===== src/rtl/acc_arb_pkg.sv =====
// acc_arb_pkg: shared FSM/op types and width helper for the accelerator memory arbiter
package acc_arb_pkg;

    typedef enum logic [1:0] {IDLE, ISSUE, WAIT, RESP} arb_state_t;

    typedef enum logic {ARB_OP_READ, ARB_OP_WRITE} arb_op_t;

    function automatic int idx_width(input int n);
        return (n > 1) ? $clog2(n) : 1;
    endfunction

endpackage


===== src/rtl/acc_rr_picker.sv =====
// acc_rr_picker: combinational request picker, round-robin from ptr+1 or fixed lowest-index
//   req [NUM_ACC] in  : pending requests
//   ptr [IW]      in  : last served client; the search starts one past it
//   any           out : at least one request pending
//   idx [IW]      out : chosen client
//   ACC_ARB_FIXED_PRIO_EN selects fixed priority (lowest index wins, ptr ignored)
module acc_rr_picker import acc_arb_pkg::*; #(
    parameter int NUM_ACC = 2,
    localparam int IW = idx_width(NUM_ACC)
) (
    input  logic [NUM_ACC-1:0] req,
    input  logic [IW-1:0]      ptr,
    output logic               any,
    output logic [IW-1:0]      idx
);
    always_comb begin
        any = |req;
        idx = '0;
`ifdef ACC_ARB_FIXED_PRIO_EN
        for (int k = NUM_ACC - 1; k >= 0; k--)
            idx = req[k] ? IW'(k) : idx;
`else
        // Walk backwards so the client closest after ptr is the last (winning) assignment.
        for (int k = NUM_ACC; k >= 1; k--)
            idx = req[(int'(ptr) + k) % NUM_ACC] ? IW'((int'(ptr) + k) % NUM_ACC) : idx;
`endif
    end
endmodule


===== src/rtl/acc_mem_arbiter.sv =====
// acc_mem_arbiter: shares the accelerator Data Memory port among NUM_ACC clients, one op at a time
//   clk, rst_n            : clock, synchronous active-low reset
//   acc_read_en/addr      : per-client read requests (addr packed i*ADDR_SIZE)
//   acc_write_en/addr/data: per-client write requests (packed per client)
//   acc_read_data         : registered read line, held until the next capture
//   acc_read_valid        : 1-cycle pulse to the served reader
//   acc_write_done        : 1-cycle pulse to the served writer
//   cpu_mem_req           : CPU owns memory; blocks new grants
//   mem_read_*/mem_write_*: memory port (registered strobes, addr, data)
//   ACC_ARB_FIXED_PRIO_EN : fixed priority arbitration instead of round-robin
module acc_mem_arbiter #(
    parameter int NUM_ACC          = 2,
    parameter int ADDR_SIZE        = 16,
    parameter int READ_DATA_SIZE   = 512,
    parameter int WRITE_DATA_SIZE  = 32,
    parameter int MEM_READ_LATENCY = 1
) (
    input  logic                               clk,
    input  logic                               rst_n,
    input  logic [NUM_ACC-1:0]                 acc_read_en,
    input  logic [NUM_ACC*ADDR_SIZE-1:0]       acc_read_addr,
    input  logic [NUM_ACC-1:0]                 acc_write_en,
    input  logic [NUM_ACC*ADDR_SIZE-1:0]       acc_write_addr,
    input  logic [NUM_ACC*WRITE_DATA_SIZE-1:0] acc_write_data,
    output logic [READ_DATA_SIZE-1:0]          acc_read_data,
    output logic [NUM_ACC-1:0]                 acc_read_valid,
    output logic [NUM_ACC-1:0]                 acc_write_done,
    input  logic                               cpu_mem_req,
    output logic                               mem_read_en,
    output logic [ADDR_SIZE-1:0]               mem_read_addr,
    input  logic [READ_DATA_SIZE-1:0]          mem_read_data,
    output logic                               mem_write_en,
    output logic [ADDR_SIZE-1:0]               mem_write_addr,
    output logic [WRITE_DATA_SIZE-1:0]         mem_write_data
);
    import acc_arb_pkg::*;

    localparam int IW = idx_width(NUM_ACC);
    localparam int CW = idx_width(MEM_READ_LATENCY);

    arb_state_t                 state_q, state_d;
    arb_op_t                    op_q, op_d;
    logic [IW-1:0]              g_q, g_d, rr_ptr_q, rr_ptr_d;
    logic [ADDR_SIZE-1:0]       addr_q, addr_d;
    logic [WRITE_DATA_SIZE-1:0] wdata_q, wdata_d;
    logic [CW-1:0]              cnt_q, cnt_d;
    logic [READ_DATA_SIZE-1:0]  rdata_q, rdata_d;
    logic [NUM_ACC-1:0]         valid_q, valid_d, done_q, done_d;
    logic                       rd_en_q, rd_en_d, wr_en_q, wr_en_d;
    logic [ADDR_SIZE-1:0]       rd_addr_q, rd_addr_d, wr_addr_q, wr_addr_d;
    logic [WRITE_DATA_SIZE-1:0] wr_data_q, wr_data_d;
    logic                       pick_any;
    logic [IW-1:0]              pick_idx;
    logic [NUM_ACC-1:0]         g_onehot;

    acc_rr_picker #(.NUM_ACC(NUM_ACC)) u_picker (
        .req (acc_read_en | acc_write_en),
        .ptr (rr_ptr_q),
        .any (pick_any),
        .idx (pick_idx)
    );

    assign g_onehot = NUM_ACC'(1) << g_q;

    // Memory strobes and response pulses are computed one cycle early so they
    // come out of flops aligned with the ISSUE and RESP states.
    always_comb begin
        state_d   = state_q;
        op_d      = op_q;
        g_d       = g_q;
        rr_ptr_d  = rr_ptr_q;
        addr_d    = addr_q;
        wdata_d   = wdata_q;
        cnt_d     = cnt_q;
        rdata_d   = rdata_q;
        valid_d   = '0;
        done_d    = '0;
        rd_en_d   = 1'b0;
        wr_en_d   = 1'b0;
        rd_addr_d = '0;
        wr_addr_d = '0;
        wr_data_d = '0;
        case (state_q)
            IDLE: if (!cpu_mem_req && pick_any) begin
                g_d       = pick_idx;
                op_d      = acc_read_en[pick_idx] ? ARB_OP_READ : ARB_OP_WRITE;
                addr_d    = (op_d == ARB_OP_READ) ? acc_read_addr[pick_idx*ADDR_SIZE +: ADDR_SIZE]
                                                  : acc_write_addr[pick_idx*ADDR_SIZE +: ADDR_SIZE];
                wdata_d   = acc_write_data[pick_idx*WRITE_DATA_SIZE +: WRITE_DATA_SIZE];
                rd_en_d   = (op_d == ARB_OP_READ);
                wr_en_d   = (op_d == ARB_OP_WRITE);
                rd_addr_d = rd_en_d ? addr_d : '0;
                wr_addr_d = wr_en_d ? addr_d : '0;
                wr_data_d = wr_en_d ? wdata_d : '0;
                state_d   = ISSUE;
            end
            ISSUE: begin
                cnt_d   = '0;
                done_d  = (op_q == ARB_OP_WRITE) ? g_onehot : '0;
                state_d = (op_q == ARB_OP_READ) ? WAIT : RESP;
            end
            WAIT: if (cnt_q == CW'(MEM_READ_LATENCY - 1)) begin
                rdata_d = mem_read_data;
                valid_d = g_onehot;
                state_d = RESP;
            end else begin
                cnt_d = cnt_q + 1'b1;
            end
            RESP: begin
                rr_ptr_d = g_q;
                state_d  = IDLE;
            end
            default: state_d = IDLE;
        endcase
    end

    always_ff @(posedge clk) begin
        if (!rst_n) begin
            state_q   <= IDLE;
            op_q      <= ARB_OP_READ;
            g_q       <= '0;
            rr_ptr_q  <= IW'(NUM_ACC - 1);
            addr_q    <= '0;
            wdata_q   <= '0;
            cnt_q     <= '0;
            rdata_q   <= '0;
            valid_q   <= '0;
            done_q    <= '0;
            rd_en_q   <= 1'b0;
            wr_en_q   <= 1'b0;
            rd_addr_q <= '0;
            wr_addr_q <= '0;
            wr_data_q <= '0;
        end else begin
            state_q   <= state_d;
            op_q      <= op_d;
            g_q       <= g_d;
            rr_ptr_q  <= rr_ptr_d;
            addr_q    <= addr_d;
            wdata_q   <= wdata_d;
            cnt_q     <= cnt_d;
            rdata_q   <= rdata_d;
            valid_q   <= valid_d;
            done_q    <= done_d;
            rd_en_q   <= rd_en_d;
            wr_en_q   <= wr_en_d;
            rd_addr_q <= rd_addr_d;
            wr_addr_q <= wr_addr_d;
            wr_data_q <= wr_data_d;
        end
    end

    assign acc_read_data  = rdata_q;
    assign acc_read_valid = valid_q;
    assign acc_write_done = done_q;
    assign mem_read_en    = rd_en_q;
    assign mem_read_addr  = rd_addr_q;
    assign mem_write_en   = wr_en_q;
    assign mem_write_addr = wr_addr_q;
    assign mem_write_data = wr_data_q;
endmodule

===== config.mk =====
export PLATFORM = asap7
export DESIGN_NAME = acc_mem_arbiter
export DESIGN_NICKNAME = d
export VERILOG_FILES = /design/src/rtl/acc_arb_pkg.sv /design/src/rtl/acc_rr_picker.sv /design/src/rtl/acc_mem_arbiter.sv
export SDC_FILE = /design/constraint.sdc
export NUM_CORES = 1
export LEC_CHECK = 0
export ABC_CLOCK_PERIOD_IN_PS = 330
export CORE_AREA = 0.5 0.5 42 42.2
export CORNER = WC
export DETAILED_ROUTE_END_ITERATION = 8
export DIE_AREA = 0 0 42.5 42.7
export DONT_BUFFER_PORTS = 1
export GPL_TIMING_DRIVEN = 0
export PLACE_DENSITY_LB_ADDON = 0.15
export SLEW_MARGIN = 30
export SYNTH_ARGS = -nofsm -noshare
export SYNTH_HDL_FRONTEND = slang
export SYNTH_SLANG_ARGS = --single-unit

===== constraint.sdc =====
# times in ps, capacitances in fF
create_clock -name clk -period 330 [get_ports clk]
set_clock_uncertainty 10 [all_clocks]
set_input_delay 16.5 -clock clk [delete_from_list [all_inputs] [get_ports clk]]
set_output_delay 16.5 -clock clk [all_outputs]
set_load 0.5 [all_outputs]

==> results_dict.tcl, run 1 <==
set metrics [dict create \
    floorplan.rows 154 \
    buffer_ports.inserted 0 \
    setup.worst_path.start_class "register" \
    dieHeight_microns 42.7 \
    synth.area.top_cells "DFFHQNx1 45%, OA211x2 16%, OR3x1 12%, BUFx2 9.5%, INVx1 6.8%" \
    clkSinkCount 587 \
    min_path_cells 3 \
    first_pass_iters 4 \
    synthDistinctLibCells 24 \
    die_width_microns 42.5 \
    nNetsFinal 5491 \
    critical_path_capture_point_type "register" \
    rr_worst_depth 5 \
    cpPeakStageDelay_ps 108 \
    groute.layer.m2.usage_pct 18.9 \
    initial_utilization_pct 22.2 \
    first_pass_grt_wire_length_microns 19600 \
    vias_per_cell 6.54 \
    avgRoutedWirePerCell_microns 2.92 \
    syn_avg_cell_area_sq_um 0.120 \
    min-delay-start "acc_read_addr[31]" \
    global_route_m3_usage_pct 17.2 \
    route.m3.wl_microns 6740 \
    cts.reportedPaths.clkPinSlew_ps 24 \
    period_minus_slack_ps 417 \
    clock_latency_ps 146 \
    max_cap_violations 0 \
    achievable-frequency_ghz 2.40 \
    synth-simple-area-share_pct 15.3 \
    dp.cells 3575 \
    final_design_area_no_fill_sq_um 537 \
    cp-startpoint "state_q[1]" \
    layout-drive-gt1-share_pct 63.6 \
    place_worst_setup_slack_ps -143 \
    postSynthCellCount 3189 \
    timing.final.setup_violations 586 \
    setup-tns-final_ps -41807 \
    cpMostUsedCell "BUFx2" \
    max_transition_margin_pct 52.6 \
    synth.net_count 3836 \
    placement.cell_area_sq_um 395 \
    top_area_cell_type_share_of_the_netlist_area_pct 44.8 \
    setup_ws_ps -86.9 \
    yosys.area_share.adder_pct 0 \
    outcome "finished with violations" \
    num_antenna_cells 0 \
    worstHoldPathType "in -> reg" \
    cpMaxStageDelayCell "DFFHQNx1" \
    yosys.area.top_type "DFFHQNx1" \
    placed_wire_length_estimate_after_detailed_placement_microns 11900 \
    grt-busiest-layer "M2" \
    gr-usage-all-layers_pct 9.29 \
    final_min_period_over_clock_period_pct 126 \
    maximum_number_of_pins_on_one_net_before_global_route_repair 22 \
    mostFrequentLayoutCell "BUFx2" \
    mappedNetlistArea_sq_um 382 \
    drc 0 \
    grt_use_m4_pct 6.61 \
    m4RoutedLength_microns 2230 \
    yosys_register_bits 587 \
    place.gp.congestion 0.651 \
    first_global_vias 27100 \
    path_class "reg -> reg" \
    route.layer.m2.wl_microns 5520 \
    synth_comb_area_leader "buffers and inverters" \
    timing.critical_path.cells "BUFx3 -> BUFx2 -> OR3x1 -> OA211x2 -> BUFx2" \
    tritoncts.num_buffers 39 \
    core-area_sq_um 1720 \
    leakage_power_figure_nw 7670 \
    r2r_start "state_q[1]" \
    areaGrowthSynthToFinish_pct 40.5 \
    required_ps 454 \
    cts_max_level 2 \
    die_area_sq_um 1810 \
    vdd_ir_drop_max_mv 4.26 \
    complex_gate_fraction_of_the_synthesized_area_pct 17.4 \
    detail_route.wirelength_microns 15400 \
    most-common-layout-cells "2,018 x BUFx2, 592 x INVx1, 587 x DFFHQNx1" \
    total_power_w 0.00459 \
    drt-initial-drc-count 578 \
    xor_xnor_fraction_of_synth_area_pct 0 \
    failed_checks "negative hold slack, negative setup slack" \
    gr-total-overflow 0 \
    finalHoldViolations 174 \
    layoutNonFillerInstCount 5257 \
    floorplan.io_pins 1229 \
    clock_path_buffers 3 \
    ctsRootBufferMaster "BUFx8" \
    power_per_cell_area_nw_per_um2 8540 \
    grt_setup_unrepaired "true" \
    timing.final.max_slew_violations 0 \
    synth.yosys.warnings 1 \
    route.antenna.remaining_nets 0 \
    tritoncts "built" \
    hold-worst-slack_ps -87.0 \
    arrival_ps 541 \
    synth_sequential_area_ratio_pct 44.8 \
    worst-path-max-fanout 10 \
    worst_slew_pin_slew_ps 152 \
    route.vias.total 34400 \
]
-- per-layer routing --
layer | up-vias | part of all wire (%)
M6 | 4 | 0.078
M7 | - | 0
M5 | 32 | 5.6
M4 | 710 | 15
M3 | 2623 | 44
M1 | 13200 | -
M2 | 17800 | 36
-- worst paths after layout --
check                                     endpoint  slack, ps
worst min register to register   acc_write_done[1]         87
worst max-delay path            acc_read_data[468]        -87
worst min-delay path             mem_read_addr[15]        -87
worst max register to register  acc_read_data[468]        -87
-- report_power, final --
| group | internal, W | leakage (nW) | switching, W |
|---|---|---|---|
| Sequential | 0.00193 | 1550 | 0.0000433 |
| Combinational | 0.000690 | 5790 | 0.000534 |
| Clock | 0.000732 | 326 | 0.000647 |
-- stage by stage --
| stage | util [%] | hold slack (ps) |
|---|---|---|
| after CTS | 27.3 | -121 |
| after floorplan | - | 19.2 |
| after global placement | 22.9 | 20.3 |
| after detailed placement | 22.9 | 20.7 |
| final | 31.2 | -87.0 |
| after global routing | 31.2 | -102 |
-- final cells by class --
| cell class | instances | area, sq um |
|---|---|---|
| Tap cell | 386 | 11.3 |
| Multi-Input combinational cell | 1247 | 125 |
| Timing Repair Buffer | 1628 | 120 |
| Clock inverter | 7 | 1.47 |
| Sequential cell | 587 | 171 |
| Fill cell | 8093 | 1190 |
| Inverter | 594 | 26.0 |
| Buffer | 747 | 67.2 |
| Clock buffer | 61 | 14.7 |
-- registers in the layout (all words and copies together) (netlist names) --
register,flops
acc_write_done,2
op_q,1
state_q,2
mem_write_data,32
mem_write_addr,16
g_q,1
acc_read_data,512
mem_write_en,1
rr_ptr_q,1
mem_read_addr,16
acc_read_valid,2
mem_read_en,1
-- repair_timing --
action / CTS / global route
setup buffers: 12 / 3
pin swaps: 8 / 10
gates cloned: 2 / 2
hold endpoints to repair: 582 / 579
gates resized for setup: 159 / 68
hold buffers: 732 / 877
setup endpoints to repair: 586 / 586
-- critical path, delay by kind of cell, from the launching register on --
family	cells	cell delay (ps)
flip-flops	1	108
buffers and inverters	3	159
AO/OA/AOI/OAI	1	59
AND/OR/NAND/NOR	1	62
-- cell usage after synthesis --
library cell,number
OAI21x1,1
AND2x2,120
INVx1,592
OAI22x1,1
AND4x1,2
AND3x1,6
BUFx3,249
OR4x2,1
BUFx12f,2
OR4x1,5
BUFx6f,5
OA22x2,1
OA211x2,513
DFFHQNx1,587
AO21x1,65
AND2x4,9
NOR2x1,1
OA21x2,4
NOR2x2,1
BUFx4f,5
OR3x1,514
NAND2x1,3
BUFx2,500
INVx2,2
-- kinds of logic (layout without fill, tap and decap cells) --
logic type             count (synthesis)  count (layout)
AND/OR/NAND/NOR                      662             662
buffers and inverters               1355            3037
flip-flops                           587             587
AO/OA/AOI/OAI                        585             585
Note: power is estimated with default switching activity, not from simulation.
==> run 2: changes to the inputs <==
--- a/config.mk
+++ b/config.mk
@@ -5,6 +5,7 @@
 export SDC_FILE = /design/constraint.sdc
 export NUM_CORES = 1
 export LEC_CHECK = 0
+export ABC_AREA = 1
 export ABC_CLOCK_PERIOD_IN_PS = 330
 export CORE_AREA = 0.5 0.5 42 42.2
 export CORNER = WC
==> run 2 against run 1 <==
The run still ends with negative hold slack, negative setup slack unresolved. Critical path depth is 3 higher. Critical endpoint is now acc_read_data[333]. Synthesized cell count down 17%. First-iteration DRC count decreased by 41%. Design area down 11%. Die area unchanged. Critical path type unchanged. Largest cell class is now flip-flops and latches. Combinational power fell by 8%.
==> results_dict.tcl, run 2 <==
set metrics [dict create \
    outcome "finished with violations" \
    failed_checks "negative hold slack, negative setup slack" \
    largest_reg_flops 512 \
    worst_slew_pin_slew_ps 97.8 \
    cts.reportedPaths.clkPinSlew_ps 23 \
    top_area_cell_type_share_of_the_netlist_area_pct 50.4 \
    vdd_ir_drop_max_mv 3.50 \
    ctsRootBufferMaster "BUFx8" \
    worst-path-max-fanout 10 \
    async_flop_share_pct 0 \
    first_global_vias 23800 \
    synth_ff_type "DFFHQNx1" \
    tritoncts "built" \
    synth_sequential_area_ratio_pct 50.4 \
    drt-initial-drc-count 343 \
    clkSinkCount 587 \
    setup_ws_ps -59.1 \
    synth.net_count 3278 \
    rr_worst_depth 8 \
    path_class "reg -> reg" \
    mostFrequentLayoutCell "BUFx2" \
    critical_path.reg2reg.endpoint "acc_read_data[333]" \
    power_per_cell_area_nw_per_um2 9650 \
    vias_per_cell 6.45 \
    period_minus_slack_ps 389 \
    timing.final.setup_violations 578 \
    nNetsFinal 4708 \
    r2r_start "state_q[1]" \
    most-common-layout-cells "1,458 x BUFx2, 1,026 x OA21x2, 589 x INVx1" \
    postSynthCellCount 2631 \
    leakage_power_figure_nw 6320 \
    initial_utilization_pct 19.7 \
    floorplan.rows 154 \
    die_area_sq_um 1810 \
    finalHoldViolations 581 \
    drc 0 \
    synth.cells.most_frequent "1,026 x OA21x2, 590 x INVx1, 587 x DFFHQNx1, 186 x BUFx2, 66 x AND3x1" \
    floorplan.io_pins 1229 \
    synth.yosys.warnings 1 \
    most_common_cell_in_the_netlist "OA21x2" \
    num_antenna_cells 0 \
    route.antenna.remaining_nets 0 \
    arrival_ps 494 \
    areaGrowthSynthToFinish_pct 41.0 \
    clock_path_buffers 3 \
    achievable-frequency_ghz 2.57 \
    place.gp.congestion 0.622 \
    multiInputGateArea_sq_um 127 \
    buffer_ports.inserted 0 \
    die_width_microns 42.5 \
    synthDistinctLibCells 22 \
    max_cap_violations 0 \
    maximum_number_of_pins_on_one_net_before_global_route_repair 21 \
    core-area_sq_um 1720 \
    yosys.area.top_type "DFFHQNx1" \
    cp-startpoint "state_q[1]" \
    setup.reg_to_reg.worst_slack_ps -59 \
    cts_max_level 2 \
    grt_setup_unrepaired "true" \
    hold-worst-slack_ps -93.0 \
    syn_avg_cell_area_sq_um 0.129 \
    register_area_sq_um 171 \
    gr-usage-all-layers_pct 8.43 \
    avgRoutedWirePerCell_microns 3.08 \
    final_min_period_over_clock_period_pct 118 \
    tritoncts.num_buffers 39 \
    first_pass_grt_wire_length_microns 17700 \
    timing.final.max_slew_violations 0 \
    critical_path_capture_point_type "register" \
    placed_wire_length_estimate_after_detailed_placement_microns 10800 \
    first_pass_iters 4 \
    core_utilization_of_the_finished_layout_pct 27.8 \
    gr-total-overflow 0 \
    required_ps 435 \
    dieHeight_microns 42.7 \
    worstHoldPathType "in -> reg" \
    route.vias.total 28900 \
    mappedNetlistArea_sq_um 339 \
    timing.critical_path.to "acc_read_data[333]" \
    max_transition_margin_pct 69.5 \
    detail_route.wirelength_microns 13800 \
    setup.worst_path.start_class "register" \
    clock_latency_ps 141 \
    yosys_register_bits 587 \
    fillerInstances 7790 \
    layout-drive-gt1-share_pct 67.4 \
    min_path_cells 4 \
    synth.area.top_cells "DFFHQNx1 50%, OA21x2 31%, INVx1 7.6%, BUFx2 4.0%, AND3x1 1.7%" \
]
-- run 2: where the power goes --
group | internal, W | switching (W) | total (W)
clock network | 0.000811 | 0.000628 | 0.00144
registers | 0.00199 | 0.0000501 | 0.00204
logic | 0.000609 | 0.000520 | 0.00113
total | 0.00341 | 0.00120 | 0.00461
-- run 2: critical path: stages (launching register included) --
cell and delay [ps]:
DFFHQNx1 87, INVx2 23, NAND2x2 29, BUFx6f 41, BUFx6f 33, BUFx12f 30
BUFx12f 32, OA21x2 34, OA21x2 32
-- run 2: worst min-delay path by stage --
stage,startpoint,end,slack (ps)
6_report,acc_read_addr[15],mem_read_addr[15],-93
5_1_grt,acc_read_addr[15],mem_read_addr[15],-105
4_1_cts,acc_read_en[0],mem_write_addr[15],-126
3_5_place_dp,acc_read_en[1],op_q,40
3_3_place_gp,acc_read_en[1],op_q,41
2_1_floorplan,acc_read_en[0],mem_write_addr[15],32
-- run 2: what timing repair did --
item,4_1_cts,5_1_grt
setup endpoints to repair,580,580
hold endpoints to repair,581,581
setup buffers,13,2
resized for setup,218,15
hold buffers,621,747
gates cloned,6,1
pin swaps,27,15
-- run 2: cell families after synthesis --
kind of cell    Yosys count  synth area share (%)
buf+inv                 791                  12.1
flops                   587                  50.4
simple gates            153                  4.59
compound gates         1100                  32.9
-- run 2: area by class of cell --
type                       count  share of cell area (%)
buffer                       196                    4.81
clock buffer                  65                    3.42
clock inverter                 3                   0.110
inverter                     594                    5.46
multi-input combinational   1253                    26.6
sequential                   587                    35.8
tap                          386                    2.35
timing repair buffer        1389                    21.4
timing repair inverter         1                  0.0183
-- run 2: per-stage QoR --
stage	instance area, sq um	setup TNS, ps	setup slack (ps)	instances	total power (W)
after floorplan	340	-14927	-38.4	2631	0.00276
final	478	-26312	-59.1	4474	0.00461
after global placement	352	-87456	-199	3017	0.00294
after global routing	478	-37182	-74.0	4474	0.00477
after CTS	423	-31864	-64.6	3724	0.00454
after detailed placement	352	-87137	-197	3017	0.00293
-- run 2: layer usage --
layer  GRT usage, %  routed length [microns]  share of wire [%]  up-vias
M3             15.7                     6050                 44     2042
M7                0                        0                  0        -
M4             5.49                     1840                 13      773
M6            0.199                       34               0.25        4
M2             17.1                     5000                 36    14900
M1                -                        -                  -    11200
M5             3.17                      858                6.2       22
